<file path="config.mk">
export PLATFORM = asap7
export DESIGN_NAME = pipe_stage_reg
export DESIGN_NICKNAME = d
export VERILOG_FILES = /design/src/rtl/pipe_stage_reg.sv
export SDC_FILE = /design/constraint.sdc
export NUM_CORES = 1
export LEC_CHECK = 0
export BUFFER_PORTS_ARGS = -buffer_cell BUFx4_ASAP7_75t_R
export CORE_UTILIZATION = 50
export CORNER = TC
export DETAILED_ROUTE_END_ITERATION = 8
export HOLD_SLACK_MARGIN = 12.0
export PLACE_DENSITY = 0.78
export SLEW_MARGIN = 20
export SYNTH_ARGS = -nofsm -noshare
export SYNTH_HDL_FRONTEND = slang
export SYNTH_SLANG_ARGS = --single-unit
</file>
<file path="constraint.sdc">
# times in ps, capacitances in fF
create_clock -name CLK -period 320 [get_ports CLK]
set_input_delay 64 -clock CLK [delete_from_list [all_inputs] [get_ports CLK]]
set_output_delay 64 -clock CLK [all_outputs]
set_load 1 [all_outputs]
</file>
<file path="src/rtl/pipe_stage_reg.sv">
// Two-entry skid-buffered pipeline register: 1-cycle latency, in_ready is a flop (no out_ready->in_ready path), FULL backpressures.
// Define PIPE_STALL_CNT_EN to add the stall_cnt port counting cycles with out_valid high and out_ready low.
module pipe_stage_reg #(
  parameter int DATA_W = 32,
  parameter int CTRL_W = 4
) (
  input  logic              CLK,
  input  logic              RST,
  input  logic              in_valid,
  output logic              in_ready,
  input  logic [CTRL_W-1:0] in_ctrl,
  input  logic [DATA_W-1:0] in_data,
  input  logic              flush,
  output logic              out_valid,
  input  logic              out_ready,
  output logic [CTRL_W-1:0] out_ctrl,
  output logic [DATA_W-1:0] out_data
`ifdef PIPE_STALL_CNT_EN
  ,
  output logic [31:0]       stall_cnt
`endif
);

  typedef enum logic [1:0] {
    EMPTY = 2'd0,
    ONE   = 2'd1,
    FULL  = 2'd2
  } state_t;

  state_t            state;
  state_t            state_nxt;
  logic              push;
  logic              pop;
  logic              load_main_in;
  logic              load_main_skid;
  logic              load_skid;
  logic              clr_main;
  logic              clr_skid;
  logic [CTRL_W-1:0] main_ctrl;
  logic [DATA_W-1:0] main_data;
  logic [CTRL_W-1:0] skid_ctrl;
  logic [DATA_W-1:0] skid_data;

  assign push     = in_valid & in_ready;
  assign pop      = out_valid & out_ready;
  // main_ctrl is kept zero whenever the stage is empty, so a bubble is a NOP
  assign out_ctrl = main_ctrl;
  assign out_data = main_data;

  always_comb begin
    state_nxt      = state;
    load_main_in   = 1'b0;
    load_main_skid = 1'b0;
    load_skid      = 1'b0;
    clr_main       = 1'b0;
    clr_skid       = 1'b0;
    if (flush) begin
      state_nxt = EMPTY;
      clr_main  = 1'b1;
      clr_skid  = 1'b1;
    end else begin
      case (state)
        EMPTY: begin
          if (push) begin
            state_nxt    = ONE;
            load_main_in = 1'b1;
          end
        end
        ONE: begin
          if (push && pop) begin
            load_main_in = 1'b1;
          end else if (push) begin
            state_nxt = FULL;
            load_skid = 1'b1;
          end else if (pop) begin
            state_nxt = EMPTY;
            clr_main  = 1'b1;
          end
        end
        FULL: begin
          if (pop) begin
            state_nxt      = ONE;
            load_main_skid = 1'b1;
            clr_skid       = 1'b1;
          end
        end
        default: begin
          state_nxt = EMPTY;
          clr_main  = 1'b1;
          clr_skid  = 1'b1;
        end
      endcase
    end
  end

  always_ff @(posedge CLK or posedge RST) begin
    if (RST) begin
      state     <= EMPTY;
      in_ready  <= 1'b1;
      out_valid <= 1'b0;
    end else begin
      state     <= state_nxt;
      in_ready  <= (state_nxt != FULL);
      out_valid <= (state_nxt != EMPTY);
    end
  end

  always_ff @(posedge CLK or posedge RST) begin
    if (RST) begin
      main_ctrl <= '0;
      main_data <= '0;
      skid_ctrl <= '0;
      skid_data <= '0;
    end else begin
      if (load_main_in) begin
        main_ctrl <= in_ctrl;
        main_data <= in_data;
      end else if (load_main_skid) begin
        main_ctrl <= skid_ctrl;
        main_data <= skid_data;
      end else if (clr_main) begin
        main_ctrl <= '0;
      end
      if (load_skid) begin
        skid_ctrl <= in_ctrl;
        skid_data <= in_data;
      end else if (clr_skid) begin
        skid_ctrl <= '0;
        skid_data <= '0;
      end
    end
  end

`ifdef PIPE_STALL_CNT_EN
  // Cleared only by reset; flush leaves the count intact
  always_ff @(posedge CLK or posedge RST) begin
    if (RST) begin
      stall_cnt <= '0;
    end else if (out_valid && !out_ready) begin
      stall_cnt <= stall_cnt + 32'd1;
    end
  end
`endif

endmodule

</file>
==> results of run 1 <==
==> registers in the layout (all words and copies together) (netlist names) <==
name / flops
out_ctrl: 4
out_valid: 1
out_data: 32
skid_data: 32
state: 2
skid_ctrl: 4
in_ready: 1
==> cells in the mapped netlist, drive strengths merged <==
master	n
AND2	1
AND4	2
AND5	2
AO221	36
AO32	36
AOI21	1
AOI211	1
BUF	20
DFFASRHQN	76
INV	81
NAND2	2
NOR2	37
OA21	3
OA211	1
OAI22	1
OR3	3
OR4	5
OR5	1
TIEHI	1
==> final cells by class <==
| type | count | area [um^2] | share of cell area, % |
|---|---|---|---|
| well taps | 72 | 2.100 | 3.299 |
| flip-flops and latches | 76 | 28.81 | 45.27 |
| repair buffers | 89 | 9.040 | 14.20 |
| tie cells | 76 | 3.324 | 5.223 |
| inverters | 81 | 3.601 | 5.659 |
| multi-input cells | 132 | 15.31 | 24.05 |
| clock buffers | 11 | 1.064 | 1.672 |
| clock inverters | 5 | 0.3937 | 0.6186 |
==> logic make-up (layout without fill, tap and decap cells) <==
group	Yosys count	in the layout	synth area share, %
buffers and inverters	101	186	10.86
AO/OA/AOI/OAI	79	79	20.81
flip-flops	76	76	58.15
AND/OR/NAND/NOR	53	53	10.09
other	1	76	0.08829
==> power by group through the flow <==
stage	logic [mW]	registers, mW	clock network, mW
2_1_floorplan	0.129	0.309	0
3_3_place_gp	0.232	0.311	0
3_5_place_dp	0.235	0.312	0
4_1_cts	0.236	0.304	0.163
5_1_grt	0.248	0.307	0.171
6_report	0.234	0.304	0.161
==> metrics by stage <==
stage,hold WS [ps],setup WS [ps],power (mW)
after floorplan,63.60,61.16,0.4379
after global placement,72.71,36.60,0.5430
after detailed placement,73.08,31.26,0.5474
after CTS,16.99,28.44,0.7032
after global routing,13.99,16.43,0.7260
final,17.17,25.49,0.6988
==> metal layers <==
metal	vias up	wire, um
M7	-	0
M2	2016	313
M3	305	522
M1	1317	-
M5	0	48
M6	0	0
M4	58	131
==> critical path: stages (launching register included) <==
cell and delay [ps]:
DFFASRHQNx1 89, INVx1 40, OR4x1 28, OA21x2 67
AO221x1 45
==> final timing paths <==
path | start | end | slack, ps | depth (start not counted)
worst max-delay path | state[1] | out_data[12] | 25 | 4
worst min-delay path | in_data[6] | skid_data[6] | 17 | 2
worst max register to register | state[1] | out_data[12] | 25 | 4
worst min register to register | out_data[16] | out_data[16] | 70 | 2
max in group asynchronous | RST | skid_data[28] | 200 | 3
min in group asynchronous | RST | skid_ctrl[3] | 25 | 2
==> metrics, run 1 <==
fin nets=506; gr busiest metal=M2; type of origin of the critical path=register; First-pass DRT Iterations=4; Layout Area Growth over Synthesis=28.46%; VDD IR-drop max=3.375 mV; Tcrit/Tclk final=92.03%; FP Rows=36; final setup fails=0; RSZ-0062 raised after global routing=false; largest net degree at the start of global routing=37; YS warnings=1; Die Y-Extent=11.95 um; DRT iter0 DRCs=215; Syn Inst Count=310; post-route minimum period=294.5 ps; dpl cell area=62.18 um^2; CP required=367 ps; hold buffer count at cts=0; setup bufs post-CTS=0; combinational power share=33.5%; GRT overflow=0; Clock power frac=23.0%; Cell Pwr Density=10980 mW/mm^2; Skew-Pair Late Insertion Delay=66 ps; M4 global-route usage=2.962%; first-pass GRT wire length=1667 um; Finished Layout Cells=542; synthesized area per cell=0.1598 um^2; crit path DAT=341 ps; Crit. End Element=register; Synth Register Bits=76; Final Cell Area=63.64 um^2; Pleak=38.73 nW; biggest area consumer among synthesized cells=DFFASRHQNx1; Int Power=0.4681 mW; Area contributors post-synth=DFFASRHQNx1 58%, AO221x1 11%, AO32x1 8.5%; Core Area=96.05 um^2; TritonCTS Buffers=9; Worst-path clk slew=40 ps; number of global-route vias before repair=3587; Starting Density=51.58%; Setup Crit Path Kind=reg2reg; Final Hold Fails=0; setup TNS=0 ps; HPWL after DPL=713.5 um; critical path fanouts, max=32; DRT antenna net count=0; DP Cell Count=526; WL per Instance=1.875 um; Sequential Power Share=43.5%; ANT cells=0; max_cap viols=0; Slew HR=63.54%; Die Wd=11.95 um; sequential area share after synthesis=58.15%; via count=3696; GPL Wtd Cong=0.5500; Util after Layout=66.26%; status=completed; GR Util M2=19.51%; H-tree levels=3; Fillers=543; Slew @ Worst Pin=116.7 ps; Buffers on Ports=78; worst min-delay path class=in2reg; Sw Ratio=33.01%; Resized Gates After CTS=0; CTS Sinks=76; GRT Util Overall=9.195%; Post-Syn Area=49.54 um^2; CTS Buffer Depth=2; Synth cell types=24; switching power=0.2307 mW; final WL=1016 um; M3 Resource Use GR=19.44%; CTS tree=done; clk root buf=BUFx2; DRC Markers=0; Ports=79; Die Area=142.9 um^2; Max Transition Viols Final=0; Vias/cell=6.819; clk_skew=6.373 ps; share of layout cells above drive strength 1=24.26%; top cell type's share of synthesized area=58.15%; commonest cells after routing, fill and taps aside=78 x INVx1, 78 x BUFx4, 76 x DFFASRHQNx1, 76 x TIEHIx1, 37 x NOR2x1; FMAX=3396 MHz
Note: power is estimated with default switching activity, not from simulation.
==> inputs of run 2 (changes only) <==
--- a/config.mk
+++ b/config.mk
@@ -10,6 +10,7 @@
 export CORNER = TC
 export DETAILED_ROUTE_END_ITERATION = 8
 export HOLD_SLACK_MARGIN = 12.0
+export MAX_ROUTING_LAYER = M5
 export PLACE_DENSITY = 0.78
 export SLEW_MARGIN = 20
 export SYNTH_ARGS = -nofsm -noshare
==> run 2 against run 1 <==
Worst setup slack gained 0.61 ps. Clock skew grew 0.32 ps. Critical path depth is the same. Clock-buffer cell count grew 1. Final cell count is the same. Worst hold slack gained 1.5 ps. Largest power group unchanged. Highest routed layer unchanged.
==> metrics, run 2 (synthesis results as in run 1) <==
Crit. End Element=register; Tcrit/Tclk final=91.84%; number of global-route vias before repair=3624; Starting Density=51.58%; CTS Sinks=76; Fillers=507; Buffers on Ports=78; Core Area=96.05 um^2; worst r2r path cells=4; clk_skew=6.690 ps; RSZ-0062 raised after global routing=false; clk root buf=BUFx2; Slew HR=63.63%; Max Transition Viols Final=0; worst min-delay path class=in2reg; status=completed; hold buffer count at cts=0; Resized Gates After CTS=0; Worst R2R End=out_data[29]; reg2reg start=state[1]; post-route minimum period=293.9 ps; CP Buf/Inv Count=1; Final Hold Fails=0; hold endpoint=skid_data[6]; DRT antenna net count=0; Pleak=38.98 nW; Worst path top cell family by delay=compound AO/OA/AOI/OAI gates; DRC Markers=0; Worst-path clk slew=40 ps; critical path fanouts, max=32; final WL=1002 um; Ports=79; max_cap viols=0; FMAX=3403 MHz; GRT overflow=0; GRT Util Overall=11.95%; CTS Buffer Depth=2; type of origin of the critical path=register; worst slack at placement=32.11 ps; First-pass DRT Iterations=4; CTS tree=done; Vias/cell=6.714; hold wc startpoint=in_data[6]; Skew-Pair Late Insertion Delay=65 ps; final worst setup slack=26.10 ps; Finished Layout Cells=542; FP Rows=36; Die Y-Extent=11.95 um; via count=3639; H-tree levels=3; setup bufs post-CTS=0; GPL Wtd Cong=0.5893; DP Cell Count=526; HPWL after DPL=711 um; Slew @ Worst Pin=116.4 ps; Die Wd=11.95 um; Cell Pwr Density=11130 mW/mm^2; Hold Path Depth=2; DRT iter0 DRCs=234; CP required=367 ps; VDD IR-drop max=3.863 mV; Setup Crit Path Kind=reg2reg; Layout Area Growth over Synthesis=28.75%; WL per Instance=1.849 um; Die Area=142.9 um^2; commonest cells after routing, fill and taps aside=78 x INVx1, 78 x BUFx4, 76 x DFFASRHQNx1, 76 x TIEHIx1, 37 x NOR2x1; final setup fails=0; register area=28.81 um^2; Critical path origin=state[1]; CP peak stage delay=89 ps; largest net degree at the start of global routing=37; crit path DAT=341 ps; ANT cells=0; area of the multi-input gates=15.31 um^2; Cell Chain, Critical Path=INVx1 > OR4x1 > OA21x2 > AO221x1; fin nets=506; first-pass GRT wire length=1664 um; Crit-path slowest cell=DFFASRHQNx1; PnR Total Power=0.7102 mW; setup TNS=0 ps; reg-to-reg slack, setup=26 ps; TritonCTS Buffers=9; share of layout cells above drive strength 1=24.26%
[run 2: metrics by stage]
step	hold slack, ps	cell area, um^2	utilization (%)
final	18.65	63.79	66.41
after global routing	12.65	63.79	66.41
after CTS	16.67	63.79	66.41
after detailed placement	73.09	62.18	64.74
after global placement	72.71	62.18	64.74
after floorplan	63.60	52.84	-
[run 2: worst max-delay path by stage]
stage	end	slack, ps	depth (start not counted)
6_report	out_data[29]	26	4
5_1_grt	out_data[10]	15	4
4_1_cts	out_data[18]	30	4
3_5_place_dp	skid_data[10]	32	6
3_3_place_gp	skid_data[19]	37	6
2_1_floorplan	out_ctrl[3]	61	5
[run 2: power by group]
| part | switching, mW | internal, mW | total [mW] |
|---|---|---|---|
| registers | 0.0238 | 0.280 | 0.304 |
| logic | 0.107 | 0.127 | 0.234 |
| clock network | 0.0994 | 0.0733 | 0.173 |
[run 2: area by class of cell]
cell class              instances  area share (%)
repair buffers                 89           14.17
clock buffers                  12           1.989
inverters                      81           5.646
clock inverters                 4          0.5257
flip-flops and latches         76           45.17
well taps                      72           3.291
tie cells                      76           5.211
multi-input cells             132           24.00
[run 2: metal layers]
metal | vias up | global-route usage (%) | wire, um
M7 | - | - | 0
M6 | 0 | - | 0
M5 | 0 | 3.574 | 58
M4 | 65 | 2.876 | 135
M3 | 319 | 18.92 | 495
M2 | 1938 | 19.69 | 313
M1 | 1317 | - | -
